`src/rtl/lfsr_synapse_core_if.sv`:
```
// rtl/lfsr_synapse_core_if.sv - control/observation bundle for the LFSR synapse core
interface lfsr_synapse_core_if #(
    parameter int WIDTH = 8
);
    logic             en_i;
    logic             seed_load_i;
    logic [WIDTH-1:0] seed_i;
    logic [1:0]       mode_i;
    logic [WIDTH-1:0] q_o;
    logic             exc_o;
    logic             inh_o;
    logic [7:0]       spike_cnt_o;
    logic             lockup_o;

    modport master (
        output en_i, seed_load_i, seed_i, mode_i,
        input  q_o, exc_o, inh_o, spike_cnt_o, lockup_o
    );

    modport slave (
        input  en_i, seed_load_i, seed_i, mode_i,
        output q_o, exc_o, inh_o, spike_cnt_o, lockup_o
    );
endinterface

```
`src/rtl/lfsr_synapse_core.sv`:
```
// rtl/lfsr_synapse_core.sv - Fibonacci LFSR spike source with excitatory/inhibitory feedback modulation
module lfsr_synapse_core #(
    parameter int               WIDTH   = 8,
    parameter logic [WIDTH-1:0] TAPS    = 8'hB8,
    parameter logic [WIDTH-1:0] SEED    = 8'h01,
    parameter int               EXC_LEN = 4,
    parameter int               INH_LEN = 8,
    parameter int               CNT_W   = 4
) (
    input  logic                 clk,
    input  logic                 reset_i,
    lfsr_synapse_core_if.slave   bus
);
    localparam logic [CNT_W-1:0] EXC_INIT = CNT_W'(EXC_LEN);
    localparam logic [CNT_W-1:0] INH_INIT = CNT_W'(INH_LEN);

    logic [WIDTH-1:0] q;
    logic             prev;
    logic [CNT_W-1:0] exc_cnt;
    logic [CNT_W-1:0] inh_cnt;
    logic [7:0]       spike_cnt;
    logic             lockup;

    logic             fb;
    logic             fs;
    logic             exc_act;
    logic             inh_act;
    logic             rise;
    logic             fall;
    logic [WIDTH-1:0] load_val;

    assign exc_act  = (exc_cnt != '0);
    assign inh_act  = (inh_cnt != '0);
    assign rise     = q[0] & ~prev;
    assign fall     = ~q[0] & prev;
    assign load_val = (bus.seed_i == '0) ? SEED : bus.seed_i;
    assign fb       = ^(q & TAPS);

    // Inhibit is applied last so it overrides an excitatory flip in mode 11.
    always_comb begin
        fs = fb;
        case (bus.mode_i)
            2'b00:   fs = fb;
            2'b01:   fs = fb ^ exc_act;
            2'b10:   fs = fb & ~inh_act;
            default: fs = (fb ^ exc_act) & ~inh_act;
        endcase
    end

    always_ff @(posedge clk) begin
        if (reset_i) begin
            q         <= SEED;
            prev      <= SEED[0];
            exc_cnt   <= '0;
            inh_cnt   <= '0;
            spike_cnt <= '0;
            lockup    <= 1'b0;
        end else begin
            // A seed load resyncs prev so the new value never counts as an edge.
            if (bus.seed_load_i) begin
                q    <= load_val;
                prev <= load_val[0];
            end else begin
                prev <= q[0];
                if (q == '0) begin
                    q <= SEED;
                end else if (bus.en_i) begin
                    q <= {q[WIDTH-2:0], fs};
                end
            end
            lockup <= ~bus.seed_load_i && (q == '0);

            if (rise) begin
                exc_cnt <= EXC_INIT;
            end else if (exc_act) begin
                exc_cnt <= exc_cnt - 1'b1;
            end

            if (fall) begin
                inh_cnt <= INH_INIT;
            end else if (inh_act) begin
                inh_cnt <= inh_cnt - 1'b1;
            end

            if (rise && spike_cnt != 8'hFF) begin
                spike_cnt <= spike_cnt + 8'd1;
            end
        end
    end

    assign bus.q_o         = q;
    assign bus.exc_o       = exc_act;
    assign bus.inh_o       = inh_act;
    assign bus.spike_cnt_o = spike_cnt;
    assign bus.lockup_o    = lockup;
endmodule

```
`src/flat_wrapper.sv`:
```
// flat-port wrapper written by rule: the top's interface ports become plain ports
module lfsr_synapse_core_flat 
#(
    parameter int               WIDTH   = 8,
    parameter logic [WIDTH-1:0] TAPS    = 8'hB8,
    parameter logic [WIDTH-1:0] SEED    = 8'h01,
    parameter int               EXC_LEN = 4,
    parameter int               INH_LEN = 8,
    parameter int               CNT_W   = 4
)
  (clk, reset_i, bus_en_i, bus_seed_load_i, bus_seed_i, bus_mode_i, bus_q_o, bus_exc_o, bus_inh_o, bus_spike_cnt_o, bus_lockup_o);
  lfsr_synapse_core_if #(.WIDTH(WIDTH)) bus_i ();
  input  logic clk;
  input  logic reset_i;
  input wire logic [$bits(bus_i.en_i)-1:0] bus_en_i;
  input wire logic [$bits(bus_i.seed_load_i)-1:0] bus_seed_load_i;
  input wire logic [$bits(bus_i.seed_i)-1:0] bus_seed_i;
  input wire logic [$bits(bus_i.mode_i)-1:0] bus_mode_i;
  output wire logic [$bits(bus_i.q_o)-1:0] bus_q_o;
  output wire logic [$bits(bus_i.exc_o)-1:0] bus_exc_o;
  output wire logic [$bits(bus_i.inh_o)-1:0] bus_inh_o;
  output wire logic [$bits(bus_i.spike_cnt_o)-1:0] bus_spike_cnt_o;
  output wire logic [$bits(bus_i.lockup_o)-1:0] bus_lockup_o;
  assign bus_i.en_i = bus_en_i;
  assign bus_i.seed_load_i = bus_seed_load_i;
  assign bus_i.seed_i = bus_seed_i;
  assign bus_i.mode_i = bus_mode_i;
  assign bus_q_o = bus_i.q_o;
  assign bus_exc_o = bus_i.exc_o;
  assign bus_inh_o = bus_i.inh_o;
  assign bus_spike_cnt_o = bus_i.spike_cnt_o;
  assign bus_lockup_o = bus_i.lockup_o;
  lfsr_synapse_core #(.WIDTH(WIDTH), .TAPS(TAPS), .SEED(SEED), .EXC_LEN(EXC_LEN), .INH_LEN(INH_LEN), .CNT_W(CNT_W)) u_core (.clk(clk), .reset_i(reset_i), .bus(bus_i));
endmodule
```
`config.mk`:
```
export PLATFORM = ihp-sg13g2
export DESIGN_NAME = lfsr_synapse_core_flat
export DESIGN_NICKNAME = d
export VERILOG_FILES = /design/src/rtl/lfsr_synapse_core_if.sv /design/src/rtl/lfsr_synapse_core.sv /design/src/flat_wrapper.sv
export SDC_FILE = /design/constraint.sdc
export NUM_CORES = 1
export LEC_CHECK = 0
export BUFFER_PORTS_ARGS = -buffer_cell sg13g2_buf_2
export CAP_MARGIN = 10
export CORE_MARGIN = 35
export CORE_UTILIZATION = 38
export CTS_BUF_LIST = sg13g2_buf_8
export DETAILED_ROUTE_END_ITERATION = 10
export PLACE_DENSITY_LB_ADDON = 0.12
export SYNTH_ARGS = -nofsm -noshare
export SYNTH_HDL_FRONTEND = slang
export SYNTH_SLANG_ARGS = --single-unit
```
`constraint.sdc`:
```
create_clock -name clk -period 1.6 [get_ports clk]
set_input_delay 0.08 -clock clk [delete_from_list [all_inputs] [get_ports clk]]
set_output_delay 0.08 -clock clk [all_outputs]
set_load 0.02 [all_outputs]
```
`ihp-sg13g2_excerpts/config.mk`:
```
# From ihp-sg13g2/config.mk (excerpt)
# A value set with ?= is a default, which the design's own settings replace.
export DONT_USE_CELLS += \
sg13g2_lgcp_1 \
sg13g2_sighold \
sg13g2_slgcp_1 \
sg13g2_dfrbp_2
export IO_PLACER_V ?= Metal2
export IO_PLACER_H ?= Metal3
export MIN_ROUTING_LAYER    ?= Metal2
export MAX_ROUTING_LAYER    ?= Metal5
```
`ihp-sg13g2_excerpts/tech.lef`:
```
# From ihp-sg13g2/lef/sg13g2_tech.lef (excerpt)
LAYER Metal1
  TYPE ROUTING ;
  DIRECTION HORIZONTAL ;
  PITCH 0.42 ;
  WIDTH 0.16 ;
END Metal1
LAYER Metal2
  TYPE ROUTING ;
  DIRECTION VERTICAL ;
  PITCH 0.48 ;
  WIDTH 0.20 ;
END Metal2
LAYER Metal3
  TYPE ROUTING ;
  DIRECTION HORIZONTAL ;
  PITCH 0.42 ;
  WIDTH 0.20 ;
END Metal3
LAYER Metal4
  TYPE ROUTING ;
  DIRECTION VERTICAL ;
  PITCH 0.48 ;
  WIDTH 0.20 ;
END Metal4
LAYER Metal5
  TYPE ROUTING ;
  DIRECTION HORIZONTAL ;
  PITCH 0.42 ;
  WIDTH 0.20 ;
END Metal5
# From ihp-sg13g2/lef/sg13g2_stdcell.lef (excerpt)
SITE CoreSite
  CLASS CORE ;
  SIZE 0.48 BY 3.78 ;
END CoreSite
```
`ihp-sg13g2_excerpts/setRC.tcl`:
```
# From ihp-sg13g2/setRC.tcl (excerpt)
# kohm/um and pF/um, for estimates until the routed wires are extracted.
set_layer_rc -layer Metal2 -resistance 2.53519E-03 -capacitance 1.69121E-04
set_layer_rc -layer Metal3 -resistance 1.54329E-03 -capacitance 1.82832E-04
set_layer_rc -layer Metal4 -resistance 6.31424E-04 -capacitance 1.66454E-04
set_layer_rc -layer Metal5 -resistance 6.84051E-04 -capacitance 8.57431E-05
set_wire_rc -signal -resistance 2.07259E-03 -capacitance 1.73072E-04
set_wire_rc -clock -resistance 2.48603E-03 -capacitance 1.44812E-04
```
`ihp-sg13g2_excerpts/cells.lib`:
```
/* Excerpt of the cell library that the flow read, with its values unchanged. Cells: for some kinds
   of gate, the type with the most instances after synthesis. Some cells of the worst setup path
   after layout are included. Some of that path's arcs have their delay table, in full. Other cells,
   attributes and tables are omitted. */
/* ihp-sg13g2/lib/sg13g2_stdcell_typ_1p20V_25C.lib */
library (sg13g2_stdcell_typ_1p20V_25C) {
  delay_model : table_lookup;
  capacitive_load_unit (1,pf);
  leakage_power_unit : "1pW";
  time_unit : "1ns";
  voltage_unit : "1V";
  nom_temperature : 25;
  nom_voltage : 1.2;
  operating_conditions (sg13g2_stdcell_typ_1p20V_25C) {
    process : 1;
    temperature : 25;
    voltage : 1.2;
  }
  lu_table_template (TIMING_DELAY_7x7ds1) {
    variable_1 : input_net_transition;
    variable_2 : total_output_net_capacitance;
  }
  cell (sg13g2_a21oi_1) {
    area : 9.072;
    cell_leakage_power : 114.477;
    pin (Y) {
      direction : "output";
      function : "!((A1*A2)+B1)";
    }
    pin (A1) {
      direction : "input";
      capacitance : 0.00301392;
      rise_capacitance : 0.00298592;
      fall_capacitance : 0.00304192;
    }
    pin (A2) {
      direction : "input";
      capacitance : 0.00304949;
      rise_capacitance : 0.00309582;
      fall_capacitance : 0.00300316;
    }
    pin (B1) {
      direction : "input";
      capacitance : 0.00287829;
      rise_capacitance : 0.0029488;
      fall_capacitance : 0.00280779;
    }
  }
  cell (sg13g2_dfrbpq_1) {
    area : 48.9888;
    cell_leakage_power : 510.516;
    pin (Q) {
      direction : "output";
      function : "IQ";
      timing () {
        related_pin : "CLK";
        timing_sense : non_unate;
        timing_type : rising_edge;
        cell_fall (TIMING_DELAY_7x7ds1) {
          index_1 ("0.0186, 0.0966, 0.174, 0.3294, 0.6408, 1.263, 2.5074");
          index_2 ("0.001, 0.0234, 0.039, 0.0648, 0.108, 0.18, 0.3");
          values ( \
            "0.154285, 0.209118, 0.243731, 0.300859, 0.396453, 0.555453, 0.820278", \
            "0.191894, 0.246853, 0.281603, 0.338701, 0.434144, 0.593605, 0.857955", \
            "0.217177, 0.272107, 0.306819, 0.363899, 0.459339, 0.618299, 0.883161", \
            "0.253708, 0.308658, 0.343414, 0.400468, 0.495945, 0.654813, 0.919667", \
            "0.304544, 0.359502, 0.394272, 0.451322, 0.546755, 0.705678, 0.97054", \
            "0.373717, 0.428682, 0.463415, 0.520528, 0.615938, 0.774976, 1.03977", \
            "0.460282, 0.51517, 0.549932, 0.607023, 0.702482, 0.861511, 1.12629" \
          );
        }
      }
    }
    pin (CLK) {
      direction : "input";
      capacitance : 0.00276968;
      rise_capacitance : 0.00296935;
      fall_capacitance : 0.00253673;
    }
    pin (D) {
      direction : "input";
      capacitance : 0.00141962;
      rise_capacitance : 0.00140953;
      fall_capacitance : 0.00142972;
    }
    pin (RESET_B) {
      direction : "input";
      capacitance : 0.00508666;
      rise_capacitance : 0.00509659;
      fall_capacitance : 0.00507838;
    }
    ff (IQ,IQN) {
      clear : "RESET_B'";
      clocked_on : "CLK";
      next_state : "D";
    }
  }
  cell (sg13g2_nand2_1) {
    area : 7.2576;
    cell_leakage_power : 81.2456;
    pin (Y) {
      direction : "output";
      function : "!(A*B)";
    }
    pin (A) {
      direction : "input";
      capacitance : 0.00288593;
      rise_capacitance : 0.00292764;
      fall_capacitance : 0.00284422;
    }
    pin (B) {
      direction : "input";
      capacitance : 0.00297812;
      rise_capacitance : 0.00309603;
      fall_capacitance : 0.0028602;
    }
  }
  cell (sg13g2_nor2_1) {
    area : 7.2576;
    cell_leakage_power : 82.9235;
    pin (Y) {
      direction : "output";
      function : "!(A+B)";
    }
    pin (A) {
      direction : "input";
      capacitance : 0.00304068;
      rise_capacitance : 0.00301218;
      fall_capacitance : 0.00306918;
    }
    pin (B) {
      direction : "input";
      capacitance : 0.00291906;
      rise_capacitance : 0.00299277;
      fall_capacitance : 0.00284534;
    }
  }
  cell (sg13g2_nor2_2) {
    area : 10.8864;
    pin (Y) {
      direction : "output";
      function : "!(A+B)";
      timing () {
        related_pin : "B";
        timing_sense : negative_unate;
        timing_type : combinational;
        cell_fall (TIMING_DELAY_7x7ds1) {
          index_1 ("0.0186, 0.0966, 0.174, 0.3294, 0.6408, 1.263, 2.5074");
          index_2 ("0.001, 0.0234, 0.039, 0.0648, 0.108, 0.18, 0.3");
          values ( \
            "0.0197571, 0.0476104, 0.0650549, 0.0937577, 0.141823, 0.221673, 0.354802", \
            "0.0386333, 0.0870498, 0.10944, 0.141944, 0.191559, 0.271936, 0.405015", \
            "0.0485818, 0.112864, 0.141504, 0.180362, 0.23623, 0.320312, 0.454285", \
            "0.060578, 0.150354, 0.188545, 0.239802, 0.308881, 0.40617, 0.549165", \
            "0.0757694, 0.202549, 0.257308, 0.327136, 0.420615, 0.5438, 0.714947", \
            "0.0931214, 0.270547, 0.349765, 0.451501, 0.580804, 0.751288, 0.973879", \
            "0.108972, 0.352664, 0.46555, 0.612956, 0.803258, 1.04346, 1.35258" \
          );
        }
      }
    }
    pin (A) {
      direction : "input";
      capacitance : 0.00580332;
      rise_capacitance : 0.0057576;
      fall_capacitance : 0.00584904;
    }
    pin (B) {
      direction : "input";
      capacitance : 0.00560432;
      rise_capacitance : 0.00575112;
      fall_capacitance : 0.00545751;
    }
  }
  cell (sg13g2_or3_1) {
    area : 12.7008;
    pin (X) {
      direction : "output";
      function : "(A+B+C)";
      timing () {
        related_pin : "C";
        timing_sense : positive_unate;
        timing_type : combinational;
        cell_rise (TIMING_DELAY_7x7ds1) {
          index_1 ("0.0186, 0.0966, 0.174, 0.3294, 0.6408, 1.263, 2.5074");
          index_2 ("0.001, 0.0234, 0.039, 0.0648, 0.108, 0.18, 0.3");
          values ( \
            "0.0563994, 0.122522, 0.165827, 0.23746, 0.356866, 0.555543, 0.886858", \
            "0.0926472, 0.159668, 0.203109, 0.274635, 0.393988, 0.593737, 0.924488", \
            "0.11542, 0.183625, 0.2273, 0.298759, 0.418055, 0.617061, 0.948263", \
            "0.147481, 0.219189, 0.262248, 0.333426, 0.452762, 0.651883, 0.982768", \
            "0.191863, 0.271665, 0.314704, 0.385793, 0.504485, 0.702911, 1.03452", \
            "0.24877, 0.34367, 0.387653, 0.458886, 0.576995, 0.775897, 1.10679", \
            "0.318569, 0.438842, 0.487525, 0.560107, 0.680719, 0.877619, 1.20917" \
          );
        }
      }
    }
    pin (A) {
      direction : "input";
      capacitance : 0.00259423;
      rise_capacitance : 0.00260481;
      fall_capacitance : 0.00258366;
    }
    pin (B) {
      direction : "input";
      capacitance : 0.00252763;
      rise_capacitance : 0.00256438;
      fall_capacitance : 0.00249088;
    }
    pin (C) {
      direction : "input";
      capacitance : 0.00240308;
      rise_capacitance : 0.00249939;
      fall_capacitance : 0.00230678;
    }
  }
}
```
* The excerpt's cells in the synthesized netlist
** Cells by type
- dfrbpq_1 :: number 26, total area 1273.7 sq um
- nor2_1 :: number 21, total area 152.4 sq um
- nand2_1 :: number 10, total area 72.6 sq um
- a21oi_1 :: number 9, total area 81.6 sq um
- nor2_2 :: number 8, total area 87.1 sq um
- or3_1 :: number 2, total area 25.4 sq um
- other types (25) :: number 72, total area 863.7 sq um
- all cells :: number 148, total area 2556.5 sq um

* Worst setup path after layout, arc by arc
Extracted parasitics: loads include the wires, and delays are computed at the effective capacitance, not at the whole load.
** Launch
- Path type :: register -> register
- Launch clock arrival :: 0.1457 ns
** Arcs
- dfrbpq_1 :: pins CLK to Q, edges rise to fall, input wire delay 0.0000 ns, slew at the input 0.0318 ns, load capacitance 0.0364 pF, cell delay 0.2442 ns, arrival at the output 0.3899 ns
- nor4_2 :: pins C to Y, edges fall to rise, input wire delay 0.0006 ns, slew at the input 0.1169 ns, load capacitance 0.0058 pF, cell delay 0.1486 ns, arrival at the output 0.5390 ns
- and2_2 :: pins B to X, edges rise to rise, input wire delay 0.0001 ns, slew at the input 0.1170 ns, load capacitance 0.0238 pF, cell delay 0.1656 ns, arrival at the output 0.7047 ns
- or3_1 :: pins C to X, edges rise to rise, input wire delay 0.0001 ns, slew at the input 0.0653 ns, load capacitance 0.0502 pF, cell delay 0.2187 ns, arrival at the output 0.9235 ns
- nor2_2 :: pins B to Y, edges rise to fall, input wire delay 0.0007 ns, slew at the input 0.2082 ns, load capacitance 0.0070 pF, cell delay 0.0698 ns, arrival at the output 0.9940 ns
- nor3_2 :: pins B to Y, edges fall to rise, input wire delay 0.0001 ns, slew at the input 0.0490 ns, load capacitance 0.0028 pF, cell delay 0.0822 ns, arrival at the output 1.0763 ns
** At the end point
- Arrival time :: 1.0763 ns
- Data required time :: 1.6206 ns
- Setup slack :: 0.5443 ns

==> flow_summary.ini <==
[outcome]
status = completed

[logic_synthesis]
synth.distinct_cells = 31
netlist_top_cells_area = dfrbpq_1 (50%), nor2_1 (6.0%), nor3_2 (5.7%)
yosysWarnings = 1
netlist.area_leader.share_pct = 49.8
syn_area_sq_mm = 0.00256
synthFlopType = dfrbpq_1
synth_commonest_cells = dfrbpq_1 (26), nor2_1 (21), nand2_1 (10), a21oi_1 (9), nor3_2 (9)
yosysSeqAreaShare_pct = 49.8
yosysMostFrequentCell = dfrbpq_1
syn-instance-count = 148
yosys.area.top_type = dfrbpq_1
ys_seq_elements = 26
avgSynthCellArea_sq_um = 17.3

[clocking]
numClockSinks = 26
cts_tree = built
clk_latency_ps = 150
cts_resized = 0
clockBufferDepth = 2
cts_buffers = 5
clk_pin_slew_ps = 30
cts-root-buf = buf_8
cts_hold_buf = 0
postCtsSetupBuffers = 0
htreeDepth = 2

[timing]
setup_viol = 0
setup_slack_ps = 544
fin_hold_ws_ps = 138
fin_skew_ps = 3.24
worst_pin_slew_ps = 238
fin_crit_ps = 1060
period_share_pct = 66.0
hold_violations = 0
slew_viol_final = 0
rsz0062_at_grt = false
drv_fanout = 0
tns_ps = 0
slew_headroom_pct = 90.5
max_freq_ghz = 0.947

[critical_path]
critical_path.cell_chain = nor4_2 > and2_2 > or3_1 > nor2_2 > nor3_2
crit_arrival_ps = 1080
crit_end = u_core.bus.q_o[4]$_SDFFE_PP0P_
cp_slowest_cell = dfrbpq_1
worstSetupPathType = flip-flop to flip-flop
cp_max_fo = 7
r2r-start = u_core.bus.q_o[0]$_SDFFE_PP1P_
reg2regPathDepth = 5
worst_r2r_endpoint = u_core.bus.q_o[4]$_SDFFE_PP0P_
ff2ff_setup_slack_ps = 540
crit_start = u_core.bus.q_o[0]$_SDFFE_PP1P_
cp.required_ps = 1620
critPathMaxStageDelay_ps = 240
crit_path_end_kind = flip-flop
critPathLaunchType = flip-flop

[floorplan]
start_util_pct = 41.4
io_pins = 33
core_sq_mm = 0.00617
n_tap_cell = 0
chipWidth_microns = 152
die_y_microns = 152
die_area_sq_mm = 0.0231
placementRows = 20

[final_layout]
antenna-diode-count = 0
syn_to_final_growth_pct = 22.8
layout-drive-gt1-share_pct = 28.8
fin_nets = 226
ff_latch_area_sq_mm = 0.00127
post_layout_nonfiller_instances = 212
fillCellCount = 370
multi_input_comb_area_sq_mm = 0.00119

[global_routing]
grt_usage_pct = 3.06
grt_overflow = 0
grt_pass1_wl_mm = 7.83
antenna_found_initial = 0
grt_max_degree = 9
grt_pass1_vias = 1148

[placement]
portBuffers = 32
place_ws_ps = 551
dp_cells = 205
globalplace.congestion = 0.495
dpl.hpwl_mm = 4.20

[power_and_ir_drop]
p_per_area_mw_per_mm2 = 499
comb_power_share_pct = 13.1
p_sw_share_pct = 19.7
internal_power_mw = 1.26
p_clk_share_pct = 25.4
vdd_drop_max_uv = 9620
pwr-share-seq_pct = 61.5
p_sw_mw = 0.308
p_leak_nw = 201

[routing]
drt_wl_total_mm = 5.08
drtIter0Drc = 67
route.detailed.drc = 0
wl_per_cell_microns = 23.9
via_per_inst = 5.15
drt_pass1_iterations = 4
drtAntennaViolNets = 0
num_vias = 1092

[min_path]
hp-class = input port to flip-flop

[run]
max-cap-violations = 0
## layout by cell type (no fill, tap or decap), types with 4 or more instances in the layout
cell,count
buf_2,32
tiehi,26
xnor2_1,6
o21ai_1,6
nor3_2,9
dfrbpq_1,26
nor2_2,8
nor3_1,7
nand2_1,10
mux2_1,6
nor2_1,21
buf_1,4
a21oi_1,9
inv_1,9
buf_8,5
## cells by family after synthesis
family,count (synthesis),synth area share (%)
flops,26,49.8
buf+inv,11,3.34
compound gates,17,6.39
mux,6,4.26
xor+xnor,7,3.97
simple gates,80,31.9
other cells,1,0.284
## flip-flops by register name (all words and copies together) (netlist names)
register / flops
u_core.bus.lockup_o: 1
u_core.bus.q_o: 8
u_core.bus.spike_cnt_o: 8
u_core.exc_cnt: 4
u_core.inh_cnt: 4
u_core.prev: 1
## power groups by stage
stage / logic [mW] / clock network (mW) / registers, mW
global route: 0.229 / 0.432 / 0.968
floorplan: 0.135 / 0 / 0.975
detailed placement: 0.209 / 0 / 0.972
finish: 0.206 / 0.398 / 0.963
global placement: 0.208 / 0 / 0.970
CTS: 0.210 / 0.409 / 0.963
## layout make-up
class	count	share of cell area [%]
Inverter	7	1.21
Clock buffer	5	3.76
Multi-Input combinational cell	110	37.9
Tie cell	26	6.01
Sequential cell	26	40.6
Clock inverter	2	0.347
Timing Repair Buffer	36	10.2
## critical path, delay by kind of cell, from the launching register on
family	cells	cell delay, ps
flip-flops	1	240
AND/OR/NAND/NOR	5	690
## worst min-delay path by stage
| stage | from | to | slack (ps) | cells past startpoint |
|---|---|---|---|---|
| 6_report | reset_i | u_core.inh_cnt[3]$_SDFFE_PP0P_ | 140 | 2 |
| 5_1_grt | reset_i | u_core.inh_cnt[3]$_SDFFE_PP0P_ | 130 | 2 |
| 4_1_cts | reset_i | u_core.inh_cnt[3]$_SDFFE_PP0P_ | 130 | 2 |
| 3_5_place_dp | u_core.inh_cnt[0]$_SDFFE_PP0P_ | u_core.inh_cnt[0]$_SDFFE_PP0P_ | 270 | 1 |
| 3_3_place_gp | u_core.exc_cnt[0]$_SDFFE_PP0P_ | u_core.exc_cnt[0]$_SDFFE_PP0P_ | 270 | 1 |
| 2_1_floorplan | bus_en_i | u_core.bus.q_o[0]$_SDFFE_PP1P_ | 250 | 3 |
## routing by layer
metal	wire length [microns]	part of all wire [%]	track usage [%]
Metal2	2980	59	7.83
Metal3	2060	41	4.72
Metal4	41	0.81	0
Metal5	0	0	0
## stage by stage
stage / instance area, sq um / power, mW / utilization (%)
2_1_floorplan: 2740 / 1.11 / -
3_5_place_dp: 3010 / 1.18 / 48.8
5_1_grt: 3140 / 1.63 / 50.9
6_report: 3140 / 1.57 / 50.9
3_3_place_gp: 3010 / 1.18 / 48.8
4_1_cts: 3140 / 1.58 / 50.9
Power figures use the tool's default switching activity.
